**src/rtl/st7735_pkg.sv**
```systemverilog
// Shared command codes, decoder states and constants for the ST7735 SPI receiver.
package st7735_pkg;

    localparam logic [7:0] CMD_CASET  = 8'h2A;
    localparam logic [7:0] CMD_RASET  = 8'h2B;
    localparam logic [7:0] CMD_RAMWR  = 8'h2C;

    localparam int SYNC_DEPTH = 2;

    typedef enum logic [2:0] {
        IDLE,
        CASET,
        RASET,
        RAMWR,
        IGNORE
    } dec_state_t;

endpackage

```
**src/rtl/st7735_spi_rx_byte_rx.sv**
```systemverilog
// SPI mode-0 slave byte receiver: input synchronisers, sclk edge detect,
// MSB-first shifter and partial-byte abort on chip-select release.
module spi_byte_rx
    import st7735_pkg::*;
(
    input  logic       sys_clk,
    input  logic       sys_rst_n,
    input  logic       lcd_cs,
    input  logic       lcd_dc,
    input  logic       lcd_sclk,
    input  logic       lcd_mosi,
    output logic [8:0] rx_data,
    output logic       rx_valid,
    output logic       err_abort
);

    logic [SYNC_DEPTH-1:0] r_cs_sync;
    logic [SYNC_DEPTH-1:0] r_dc_sync;
    logic [SYNC_DEPTH-1:0] r_sclk_sync;
    logic [SYNC_DEPTH-1:0] r_mosi_sync;
    logic                  r_sclk_d;
    logic                  r_cs_d;
    logic [2:0]            r_bit_cnt;
    logic [6:0]            r_shift;
    logic [8:0]            r_word_p0;
    logic                  r_vld_p0;

    logic w_cs, w_dc, w_sclk, w_mosi;
    logic w_sclk_rise, w_cs_rise, w_sample, w_last;

    assign w_cs        = r_cs_sync[SYNC_DEPTH-1];
    assign w_dc        = r_dc_sync[SYNC_DEPTH-1];
    assign w_sclk      = r_sclk_sync[SYNC_DEPTH-1];
    assign w_mosi      = r_mosi_sync[SYNC_DEPTH-1];
    assign w_sclk_rise = w_sclk & ~r_sclk_d;
    assign w_cs_rise   = w_cs & ~r_cs_d;
    // A final edge arriving together with cs release still completes the byte.
    assign w_sample    = w_sclk_rise & (~w_cs | (w_cs_rise & (r_bit_cnt == 3'd7)));
    assign w_last      = w_sample & (r_bit_cnt == 3'd7);

    always_ff @(posedge sys_clk or negedge sys_rst_n) begin
        if (!sys_rst_n) begin
            r_cs_sync   <= '1;
            r_dc_sync   <= '0;
            r_sclk_sync <= '0;
            r_mosi_sync <= '0;
            r_sclk_d    <= 1'b0;
            r_cs_d      <= 1'b1;
        end else begin
            r_cs_sync   <= {r_cs_sync[SYNC_DEPTH-2:0], lcd_cs};
            r_dc_sync   <= {r_dc_sync[SYNC_DEPTH-2:0], lcd_dc};
            r_sclk_sync <= {r_sclk_sync[SYNC_DEPTH-2:0], lcd_sclk};
            r_mosi_sync <= {r_mosi_sync[SYNC_DEPTH-2:0], lcd_mosi};
            r_sclk_d    <= w_sclk;
            r_cs_d      <= w_cs;
        end
    end

    // Stage p0: shift / byte completion / abort
    always_ff @(posedge sys_clk or negedge sys_rst_n) begin
        if (!sys_rst_n) begin
            r_bit_cnt <= 3'd0;
            r_shift   <= 7'd0;
            r_word_p0 <= 9'd0;
            r_vld_p0  <= 1'b0;
            err_abort <= 1'b0;
        end else begin
            r_vld_p0  <= 1'b0;
            err_abort <= 1'b0;
            if (w_sample) begin
                r_shift   <= {r_shift[5:0], w_mosi};
                r_bit_cnt <= r_bit_cnt + 3'd1;
                if (w_last) begin
                    r_vld_p0  <= 1'b1;
                    r_word_p0 <= {w_dc, r_shift, w_mosi};
                end
            end else if (w_cs) begin
                r_bit_cnt <= 3'd0;
                if (r_bit_cnt != 3'd0) begin
                    err_abort <= 1'b1;
                end
            end
        end
    end

    // Stage p1: registered byte output
    always_ff @(posedge sys_clk or negedge sys_rst_n) begin
        if (!sys_rst_n) begin
            rx_data  <= 9'd0;
            rx_valid <= 1'b0;
        end else begin
            rx_valid <= r_vld_p0;
            if (r_vld_p0) begin
                rx_data <= r_word_p0;
            end
        end
    end

endmodule

```
**src/rtl/st7735_spi_rx.sv**
```systemverilog
// ST7735 display-side receiver: byte deserialiser plus CASET/RASET/RAMWR decoder
// producing RGB565 pixels with window-relative x/y coordinates.
module st7735_spi_rx
    import st7735_pkg::*;
#(
    parameter int WIDTH   = 128,
    parameter int HEIGHT  = 160,
    parameter int COORD_W = 8
) (
    input  logic               sys_clk,
    input  logic               sys_rst_n,
    input  logic               lcd_cs,
    input  logic               lcd_dc,
    input  logic               lcd_sclk,
    input  logic               lcd_mosi,
    output logic [8:0]         rx_data,
    output logic               rx_valid,
    output logic               cmd_valid,
    output logic [7:0]         cmd_code,
    output logic               pix_valid,
    output logic [COORD_W-1:0] pix_x,
    output logic [COORD_W-1:0] pix_y,
    output logic [15:0]        pix_rgb,
    output logic               frame_start,
    output logic               err_abort
);

    localparam logic [COORD_W-1:0] XE_RST = COORD_W'(WIDTH - 1);
    localparam logic [COORD_W-1:0] YE_RST = COORD_W'(HEIGHT - 1);
    localparam logic [COORD_W-1:0] ALL1   = '1;

    logic [8:0]         w_rx_data;
    logic               w_rx_valid;
    logic               w_err_abort;
    logic               w_dc;
    logic [7:0]         w_byte;
    logic               w_x_wrap, w_y_wrap;
    logic [COORD_W-1:0] w_end;

    dec_state_t         r_state, w_state_next;
    logic [2:0]         r_pidx;
    logic [COORD_W-1:0] r_p_start, r_p_end;
    logic [COORD_W-1:0] r_xs, r_xe, r_ys, r_ye, r_x, r_y;
    logic [7:0]         r_hi;
    logic               r_hi_vld;

    spi_byte_rx u_byte_rx (
        .sys_clk   (sys_clk),
        .sys_rst_n (sys_rst_n),
        .lcd_cs    (lcd_cs),
        .lcd_dc    (lcd_dc),
        .lcd_sclk  (lcd_sclk),
        .lcd_mosi  (lcd_mosi),
        .rx_data   (w_rx_data),
        .rx_valid  (w_rx_valid),
        .err_abort (w_err_abort)
    );

    assign w_dc     = w_rx_data[8];
    assign w_byte   = w_rx_data[7:0];
    assign w_end    = COORD_W'({r_p_end, w_byte});
    assign w_x_wrap = (r_x == r_xe) || (r_x == ALL1);
    assign w_y_wrap = (r_y == r_ye) || (r_y == ALL1);

    always_ff @(posedge sys_clk or negedge sys_rst_n) begin
        if (!sys_rst_n) begin
            r_state <= IDLE;
        end else begin
            r_state <= w_state_next;
        end
    end

    always_comb begin
        w_state_next = r_state;
        if (w_rx_valid && !w_dc) begin
            case (w_byte)
                CMD_CASET: w_state_next = CASET;
                CMD_RASET: w_state_next = RASET;
                CMD_RAMWR: w_state_next = RAMWR;
                default:   w_state_next = IGNORE;
            endcase
        end
    end

    // Stage p2: decoded outputs aligned with rx_valid
    always_ff @(posedge sys_clk or negedge sys_rst_n) begin
        if (!sys_rst_n) begin
            rx_data     <= 9'd0;
            rx_valid    <= 1'b0;
            cmd_valid   <= 1'b0;
            cmd_code    <= 8'd0;
            pix_valid   <= 1'b0;
            pix_x       <= '0;
            pix_y       <= '0;
            pix_rgb     <= 16'd0;
            frame_start <= 1'b0;
            err_abort   <= 1'b0;
            r_pidx      <= 3'd0;
            r_p_start   <= '0;
            r_p_end     <= '0;
            r_xs        <= '0;
            r_xe        <= XE_RST;
            r_ys        <= '0;
            r_ye        <= YE_RST;
            r_x         <= '0;
            r_y         <= '0;
            r_hi        <= 8'd0;
            r_hi_vld    <= 1'b0;
        end else begin
            rx_valid    <= w_rx_valid;
            cmd_valid   <= 1'b0;
            pix_valid   <= 1'b0;
            frame_start <= 1'b0;
            err_abort   <= w_err_abort;
            if (w_rx_valid) begin
                rx_data <= w_rx_data;
                if (!w_dc) begin
                    cmd_valid <= 1'b1;
                    cmd_code  <= w_byte;
                    r_hi_vld  <= 1'b0;
                    r_pidx    <= 3'd0;
                    if (w_byte == CMD_RAMWR) begin
                        frame_start <= 1'b1;
                        r_x         <= r_xs;
                        r_y         <= r_ys;
                    end
                end else begin
                    case (r_state)
                        CASET, RASET: begin
                            if (r_pidx != 3'd4) begin
                                r_pidx <= r_pidx + 3'd1;
                            end
                            // Window only commits once the 4th parameter byte lands.
                            case (r_pidx)
                                3'd0: r_p_start <= COORD_W'(w_byte);
                                3'd1: r_p_start <= COORD_W'({r_p_start, w_byte});
                                3'd2: r_p_end   <= COORD_W'(w_byte);
                                3'd3: begin
                                    if (r_state == CASET) begin
                                        r_xs <= r_p_start;
                                        r_xe <= w_end;
                                    end else begin
                                        r_ys <= r_p_start;
                                        r_ye <= w_end;
                                    end
                                end
                                default: ;
                            endcase
                        end
                        RAMWR: begin
                            if (!r_hi_vld) begin
                                r_hi     <= w_byte;
                                r_hi_vld <= 1'b1;
                            end else begin
                                r_hi_vld  <= 1'b0;
                                pix_valid <= 1'b1;
                                pix_rgb   <= {r_hi, w_byte};
                                pix_x     <= r_x;
                                pix_y     <= r_y;
                                if (w_x_wrap) begin
                                    r_x <= r_xs;
                                    r_y <= w_y_wrap ? r_ys : r_y + 1'b1;
                                end else begin
                                    r_x <= r_x + 1'b1;
                                end
                            end
                        end
                        default: ;
                    endcase
                end
            end
        end
    end

endmodule

```
**config.mk**
```make
export PLATFORM = ihp-sg13g2
export DESIGN_NAME = st7735_spi_rx
export DESIGN_NICKNAME = d
export VERILOG_FILES = /design/src/rtl/st7735_pkg.sv /design/src/rtl/st7735_spi_rx_byte_rx.sv /design/src/rtl/st7735_spi_rx.sv
export SDC_FILE = /design/constraint.sdc
export NUM_CORES = 1
export LEC_CHECK = 0
export BUFFER_PORTS_ARGS = -buffer_cell sg13g2_buf_4
export CORE_MARGIN = 30
export CORE_UTILIZATION = 54
export DETAILED_ROUTE_END_ITERATION = 10
export HOLD_SLACK_MARGIN = 0.15
export PLACE_DENSITY = 0.76
export SLEW_MARGIN = 20
export SYNTH_ARGS = -nofsm -noshare
export SYNTH_HDL_FRONTEND = slang
export SYNTH_HIERARCHICAL = 1
export SYNTH_SLANG_ARGS = --single-unit
```
**constraint.sdc**
```tcl
create_clock -name sys_clk -period 1.6 [get_ports sys_clk]
set_input_delay 0.24 -clock sys_clk [delete_from_list [all_inputs] [get_ports sys_clk]]
set_output_delay 0.24 -clock sys_clk [all_outputs]
set_load 0.01 [all_outputs]
```
# After elaboration in Yosys (flattened, before gate mapping)
# Index checks and enable logic that the tools add are counted.
[word_totals]
elab_cells = 124
output_inout_bits = 54
in_bits = 6
ff_bits = 166
[classes]
n_eq_ne = 19
bitwise = 12
n_reduce_logical = 21
mux = 34
add_sub_neg = 4
[ops]
columns = ["operator", "n"]
rows = [
  ["$mux W8", 11],
  ["$eq A8 B6 Y1 const B", 3],
  ["$mux W1", 17],
  ["$add A8 B1 Y8 const B", 2],
  ["$eq A8 B8 Y1", 2],
  ["$eq A8 B8 Y1 const B", 2],
  ["$reduce_and A4 Y1", 4],
  ["$mux W3", 5],
  ["$reduce_and A5 Y1", 3],
  ["$ne A2 B2 Y1 const B", 5],
  ["$eq A3 B2 Y1 const B", 3],
  ["$pmux W3 S3", 1],
  ["$add A3 B1 Y3 const B", 2],
  ["$eq A3 B1 Y1 const B", 2],
  ["$not A1 Y1", 6],
  ["$reduce_and A2 Y1", 3],
  ["$and A1 B1 Y1", 5],
  ["$reduce_bool A2 Y1", 2],
  ["$reduce_or A2 Y1", 2],
  ["$eq A3 B3 Y1 const B", 1],
  ["$logic_not A3 Y1", 1],
  ["$ne A3 B3 Y1 const B", 1],
  ["$reduce_and A3 Y1", 1],
  ["$reduce_bool A3 Y1", 1],
  ["other kinds (4)", 5],
]

# Longest topological paths before layout
# Gate-level depths: netlist (run 1).
[depth]
ltp_word = 8
depth_mapped = 9
mapped_depth_nobuf = 6

# By module
# The synthesis (run 1) kept the hierarchy.
[modules_own_cells]
columns = ["module", "area_per_inst_um2", "instances", "seq_area_each_um2", "cells_per_inst"]
rows = [
  ["st7735_spi_rx", 10191.2, 1, 6123.6, 456],
  ["spi_byte_rx", 2670.8, 1, 2008.5, 85],
]

# Worst setup path after synthesis (run 1)
# Ideal clock, no wire load.
[synth_path]
path_type = "flip-flop to flip-flop"
startpoint = "register r_x[0]"
endpoint = "register r_y[1]"
path_slack_ps = 430
setup_time_ps = 128
arrival_ps = 1043
n_path_buf = 3
t_required_ps = 1472
synth_period_minus_slack_ps = 1170
stages_incl_launch_ff = 10
path_cell_list = "dfrbpq_1 buf_8 xnor2_1 nor4_2 a21oi_2 buf_8 nor2_2 buf_8 o21ai_1 a22oi_1"
[synth_between]
elab_chain_len = 4
word_cells_on_any_way = 5
cone_classes = "eq/ne: 3; reduce/logical: 2"
[synth_lines]
columns = ["item", "line", "text"]
rows = [
  ["from (decl)", "st7735_spi_rx.sv:43", "logic [COORD_W-1:0] r_xs, r_xe, r_ys, r_ye, r_x, r_y;"],
  ["from (signal assigned)", "st7735_spi_rx.sv:124", "r_x <= r_xs;"],
  ["from (signal assigned)", "st7735_spi_rx.sv:161", "r_x <= r_xs;"],
  ["from (signal assigned)", "st7735_spi_rx.sv:164", "r_x <= r_x + 1'b1;"],
  ["$eq A8 B8 Y1", "st7735_spi_rx.sv:62", "assign w_x_wrap = (r_x == r_xe) || (r_x == ALL1);"],
  ["$logic_or A1 B1 Y1 (*)", "st7735_spi_rx.sv:62", ""],
  ["$ne A2 B2 Y1 (no line) (*)", "--", ""],
  ["$reduce_and A5 Y1 (no line) (*)", "--", ""],
  ["to (signal assigned)", "st7735_spi_rx.sv:125", "r_y <= r_ys;"],
  ["to (signal assigned)", "st7735_spi_rx.sv:162", "r_y <= w_y_wrap ? r_ys : r_y + 1'b1;"],
  ["to (decl)", "st7735_spi_rx.sv:43", ""],
]
# Every way passes the cells marked *; elsewhere a longest branch is shown, timed or not.
# A chain may end at the register's enable or synchronous reset.

# Worst setup path in the final report (run 1)
[layout_path]
startpoint = "register u_byte_rx.rx_data[8]"
endpoint = "register r_y[1]"
[layout_between]
elab_chain_len = 2
word_cells_on_any_way = 6
cone_classes = "eq/ne: 3; mux: 1; reduce/logical: 2"
[layout_lines]
columns = ["item", "line", "text"]
rows = [
  ["from (decl)", "st7735_spi_rx_byte_rx.sv:12", "output logic [8:0] rx_data,"],
  ["from (signal assigned)", "st7735_spi_rx_byte_rx.sv:94", "rx_data <= r_word_p0;"],
  ["$ne A2 B2 Y1 (no line) / $reduce_bool A2 Y1 (equally long branches)", "--", ""],
  ["$reduce_and A5 Y1 (no line)", "--", ""],
]
# Several ways; a longest one is shown, not always the timed one.

==> results of run 1 <==
-- per-layer routing --
| metal | global-route usage, % | up-vias | part of all wire (%) | wire length (um) |
|---|---|---|---|---|
| Metal1 | - | 2309 | - | - |
| Metal2 | 16.75 | 2062 | 55 | 11960 |
| Metal3 | 9.855 | 118 | 42 | 9140 |
| Metal4 | 0.02874 | 3 | 3.2 | 706 |
| Metal5 | 0 | - | 0.046 | 10 |
-- sequential cells by signal (all words and copies together) (netlist names), 2 cells and up --
register               flops
r_pidx                     3
u_byte_rx/r_mosi_sync      2
u_byte_rx/r_bit_cnt        3
r_y                        8
pix_x                      8
r_xs                       8
u_byte_rx/rx_data          9
r_ye                       8
u_byte_rx/r_cs_sync        2
pix_y                      8
rx_data                    9
r_x                        8
u_byte_rx/r_sclk_sync      2
u_byte_rx/r_word_p0        9
r_xe                       8
u_byte_rx/r_shift          7
r_state                    3
r_ys                       8
r_hi                       8
u_byte_rx/r_dc_sync        2
pix_rgb                   16
r_p_start                  8
cmd_code                   8
-- worst max-delay path, stage by stage (launching register included) --
cell	delay, ns
dfrbpq_1	0.20
buf_1	0.16
nand2b_1	0.14
nor3_2	0.15
a21oi_2	0.13
nor2_2	0.15
buf_1	0.17
o21ai_1	0.09
a22oi_1	0.11
-- logic make-up (layout without fill, tap and decap cells) --
family                    Yosys count  after routing  share of synthesized area [%]
buffers and inverters              59            206                          5.177
DFF                               166            166                          63.23
and+or+nand+nor                   108            108                          7.872
AOI/OAI and AO/OA                  79             79                          6.092
muxes                             109            109                          15.38
xor gates and xnor gates           20             20                          2.257
-- Yosys cell counts (9+ instances only) --
library cell  instances  area, um2
dfrbpq_1            166       8132
mux2_1              109       1978
o21ai_1              37      335.7
a21oi_1              22      199.6
nor2_1               22      159.7
nand2_1              20      145.2
inv_1                17      92.53
buf_2                15      136.1
xnor2_1              15      217.7
buf_8                11      259.5
and2_1               10      90.72
nand4_1               9      97.98
-- timing repair --
item	in CTS	in global routing
gates resized for setup	0	1
endpoints found under the setup margin	0	3
hold endpoints to repair	4	0
hold buffers	4	0
-- power breakdown --
part,total (mW),internal [mW],switching (mW)
clock,4.31,2.97,1.34
combinational,0.134,0.0640,0.0702
sequential,5.76,5.72,0.0380
total,10.2,8.76,1.45
-- layout make-up --
| cell class | count | area (um2) |
|---|---|---|
| flip-flops and latches | 166 | 8132 |
| clock buffers | 49 | 1504 |
| repair buffers | 132 | 1441 |
| fillers | 1007 | 8002 |
| multi-input cells | 316 | 4075 |
| clock inverters | 6 | 32.66 |
| inverters | 19 | 110.7 |
-- worst paths after layout --
check                                          from                        to  cells after the start
min reg2reg                u_byte_rx/r_mosi_sync[0]  u_byte_rx/r_mosi_sync[1]                      0
min in group asynchronous                 sys_rst_n  u_byte_rx/r_sclk_sync[0]                      2
max reg2reg                    u_byte_rx/rx_data[8]                    r_y[1]                      8
min                        u_byte_rx/r_mosi_sync[0]  u_byte_rx/r_mosi_sync[1]                      0
max in group asynchronous                 sys_rst_n      u_byte_rx/r_shift[5]                      4
max                            u_byte_rx/rx_data[8]                    r_y[1]                      8
-- metrics by stage --
| step | cell area, um2 | power [mW] | cells | utilization, % | hold WS, ns |
|---|---|---|---|---|---|
| 6_report | 15300 | 10.21 | 688 | 65.65 | 0.1917 |
| 3_3_place_gp | 13680 | 5.933 | 629 | 58.73 | 0.1850 |
| 2_1_floorplan | 12860 | 5.845 | 541 | - | 0.1836 |
| 5_1_grt | 15300 | 10.44 | 688 | 65.65 | 0.1971 |
| 3_5_place_dp | 13680 | 5.940 | 629 | 58.73 | 0.1860 |
| 4_1_cts | 15280 | 10.25 | 688 | 65.61 | 0.1936 |
==> flow_metrics.tcl, run 1 <==
set metrics [dict create \
    outcome "finished with violations" \
    violations "max-fanout violations" \
    first_pass_iters 5 \
    cp-start-kind "flop" \
    wire_per_inst_um 31.70 \
    vias_per_cell 6.529 \
    vdd_ir_drop_max_v 0.01418 \
    overflow 0 \
    drt-initial-drc-count 209 \
    wl_mm 21.81 \
    antenna_found_initial 0 \
    fanout_violations 1 \
    nWellTaps 0 \
    vias 4492 \
    rsz0062_at_grt "no" \
    min-delay-path-class "reg2reg" \
    drc 0 \
    relSlewSlack_pct 87.21 \
    io_buffers 59 \
    min_period_over_period_pct 90.27 \
    ys_seq_area_share_pct 63.23 \
    r2r_slack_ns 0.16 \
    finalHoldViolations 0 \
    grt_usage_pct 6.473 \
    n_antenna_cell 0 \
    avgSynthCellArea_um2 23.78 \
    grt_pass1_wl_mm 33.75 \
    dp_hpwl_mm 15.79 \
    cts_buffers 49 \
    core_area_mm2 0.02330 \
    drv_slew 0 \
    initial_core_util_pct 55.21 \
    ys_types 36 \
    cp-end-kind "flop" \
    cts_setup_buffers 0 \
    rows 40 \
    first_global_vias 4680 \
    area_growth_pct 18.92 \
    die_w_um 214.3 \
    cts_sinks 166 \
    setup_viol 0 \
    io_pins 60 \
    synth_cells 541 \
    crit_type "reg2reg" \
    final_cell_mix "dfrbpq_1, mux2_1, buf_1, buf_4, o21ai_1" \
    path_max_fanout 8 \
    netlist_area_mm2 0.01286 \
    finClkSkew_ns 0.006546 \
    synth-seq-cells 166 \
    clk_latency_ns 0.37 \
    power.leakage_nw 630.1 \
    fin_nets 690 \
    die_area_mm2 0.04594 \
    fin_ws_ns 0.1556 \
    pre_cts_ws_ns 0.1360 \
    maxCapViolations 0 \
    power_density_mw_per_mm2 667.5 \
    clock-root-buffer "buf_8" \
    die_y_um 214.3 \
    cts_tree "done" \
    crit_required_ns 1.83 \
    layout-drive-gt1-share_pct 18.75 \
    ys_warn_count 4 \
    globalplace.congestion 0.5075 \
    final_common_cell "dfrbpq_1" \
    fin_setup_tns_ns 0 \
    synth_flop_cell "dfrbpq_1" \
    grt_max_degree 17 \
    worst_pin_slew_ns 0.3206 \
    htree_levels 5 \
    cp.arrival_ns 1.67 \
    ant_nets 0 \
    clock_path_buffers 3 \
    layout_min_cycle_time_ns 1.444 \
    fmax_mhz 692.3 \
    cts.reportedPaths.clkPinSlew_ns 0.03 \
    syn_nets 547 \
]
Power figures use the tool's default switching activity.
==> run 2: changes to the inputs <==
Settings changed: BUFFER_PORTS_ARGS -buffer_cell sg13g2_buf_4 to -buffer_cell sg13g2_buf_1, CAP_MARGIN set to 5, REMOVE_ABC_BUFFERS set to 1.
==> run 2 against run 1 <==
  * The flow still finishes with violations (max-fanout violations)
  * Non-clock buffer count up 4
  * Sequential share of layout area rose by 1.4 points
  * Sequential cell count is the same
  * Core utilization is 1.6 points lower
  * Combinational power is essentially flat
  * Wire length decreased by 2.4%
  * First-iteration DRC count fell by 20%
  * Critical path type unchanged
  * Global-route usage shrank 0.18 points
  * Clock power barely moved
  * Register-to-register slack worse by 0.04 ns
==> flow_metrics.tcl, run 2 (synthesized netlist as in run 1, its figures left out) <==
set metrics [dict create \
    outcome "finished with violations" \
    violations "max-fanout violations" \
    first_global_vias 4693 \
    htree_levels 5 \
    fin_setup_tns_ns 0 \
    dp_hpwl_mm 15.73 \
    grt_usage_pct 6.293 \
    power.leakage_nw 630.4 \
    cts_tree "done" \
    io_pins 60 \
    min-delay-start "u_byte_rx/r_sclk_sync[0]" \
    vdd_ir_drop_max_v 0.009657 \
    finClkSkew_ns 0.01113 \
    clk_latency_ns 0.37 \
    cp.arrival_ns 1.73 \
    maxCapViolations 0 \
    min-delay-path-class "reg2reg" \
    area_growth_pct 15.95 \
    regMostFlops "pix_rgb" \
    antenna_found_initial 0 \
    power_mw 10.20 \
    fanout_violations 1 \
    path_max_fanout 8 \
    rsz0062_at_grt "no" \
    whs_ns 0.1891 \
    r2r-start "r_y[7]" \
    cts_buffers 49 \
    drv_slew 0 \
    cp-start-kind "flop" \
    worst_pin_slew_ns 0.3380 \
    crit_required_ns 1.84 \
    vias_per_cell 6.475 \
    clock_path_buffers 3 \
    min_period_over_period_pct 93.07 \
    dp_cells 633 \
    reg2reg_to "r_y[5]" \
    drt-initial-drc-count 168 \
    cp-end-kind "flop" \
    grt_pass1_wl_mm 33.15 \
    whs_endpoint "u_byte_rx/r_sclk_sync[1]" \
    layout_min_cycle_time_ns 1.489 \
    initial_core_util_pct 55.21 \
    rows 40 \
    core_area_mm2 0.02330 \
    clock-root-buffer "buf_8" \
    fin_nets 694 \
    min_path_cells 0 \
    cts_setup_buffers 0 \
    fillers 1069 \
    final_common_cell "dfrbpq_1" \
    power_density_mw_per_mm2 683.7 \
    cts_sinks 166 \
    vias 4481 \
    pre_cts_ws_ns 0.05027 \
    die_y_um 214.3 \
    fin_ws_ns 0.1109 \
    layout-drive-gt1-share_pct 10.12 \
    ant_nets 0 \
    globalplace.congestion 0.5035 \
    wl_mm 21.30 \
    cts.reportedPaths.clkPinSlew_ns 0.03 \
    final_cell_mix "dfrbpq_1, buf_1, mux2_1, o21ai_1, buf_8" \
    die_w_um 214.3 \
    grt_max_degree 17 \
    largest_reg_flops 16 \
    finalHoldViolations 0 \
    die_area_mm2 0.04594 \
    r2r_slack_ns 0.11 \
    overflow 0 \
    first_pass_iters 7 \
    setup_viol 0 \
    crit_type "reg2reg" \
    fmax_mhz 671.5 \
    io_buffers 59 \
    worst_r2r_path_depth 7 \
    wire_per_inst_um 30.78 \
    relSlewSlack_pct 86.52 \
    layoutNonFillerInstCount 692 \
    n_antenna_cell 0 \
    nWellTaps 0 \
    drc 0 \
]
run 2: layer usage:
layer	wire [um]	global-route usage, %
Metal5	32	0
Metal4	417	0
Metal3	9023	9.757
Metal2	11820	16.09
run 2: power breakdown:
part	switching (mW)	internal [mW]	total (mW)
clock	1.33	2.97	4.30
sequential	0.0362	5.72	5.76
combinational	0.0724	0.0596	0.132
run 2: worst max path at each step:
stage                        from         end
2_1_floorplan  u_byte_rx/rx_valid      r_y[2]
3_3_place_gp   u_byte_rx/rx_valid    pix_y[1]
3_5_place_dp   u_byte_rx/rx_valid  pix_rgb[7]
4_1_cts        u_byte_rx/rx_valid  pix_rgb[7]
5_1_grt                    r_y[7]      r_y[4]
6_report                   r_y[7]      r_y[5]
run 2: final cells by class:
class / instances / area (um2) / share of cell area (%)
sequential: 166 / 8132 / 54.53
multi-input combinational: 316 / 4086 / 27.40
clock buffer: 49 / 1504 / 10.09
timing repair buffer: 136 / 1049 / 7.032
inverter: 19 / 110.7 / 0.7421
clock inverter: 6 / 32.66 / 0.2190
run 2: timing repair:
item,in CTS,in global routing
endpoints found under the setup margin,0,21
resized for setup,0,2
hold buffers,4,0
hold endpoints to repair,4,0
run 2: per-stage QoR:
stage	area, um2	utilization (%)
2_1_floorplan	12310	-
3_3_place_gp	13290	57.05
3_5_place_dp	13290	57.05
4_1_cts	14890	63.93
5_1_grt	14910	64.02
6_report	14910	64.02
run 2: critical path: stages, from the launching register on:
cell and delay, ns:
dfrbpq_1 0.23, xnor2_1 0.12, nor4_1 0.32, a221oi_1 0.25
buf_1 0.19, nand2_1 0.08, o21ai_1 0.08, a22oi_1 0.09
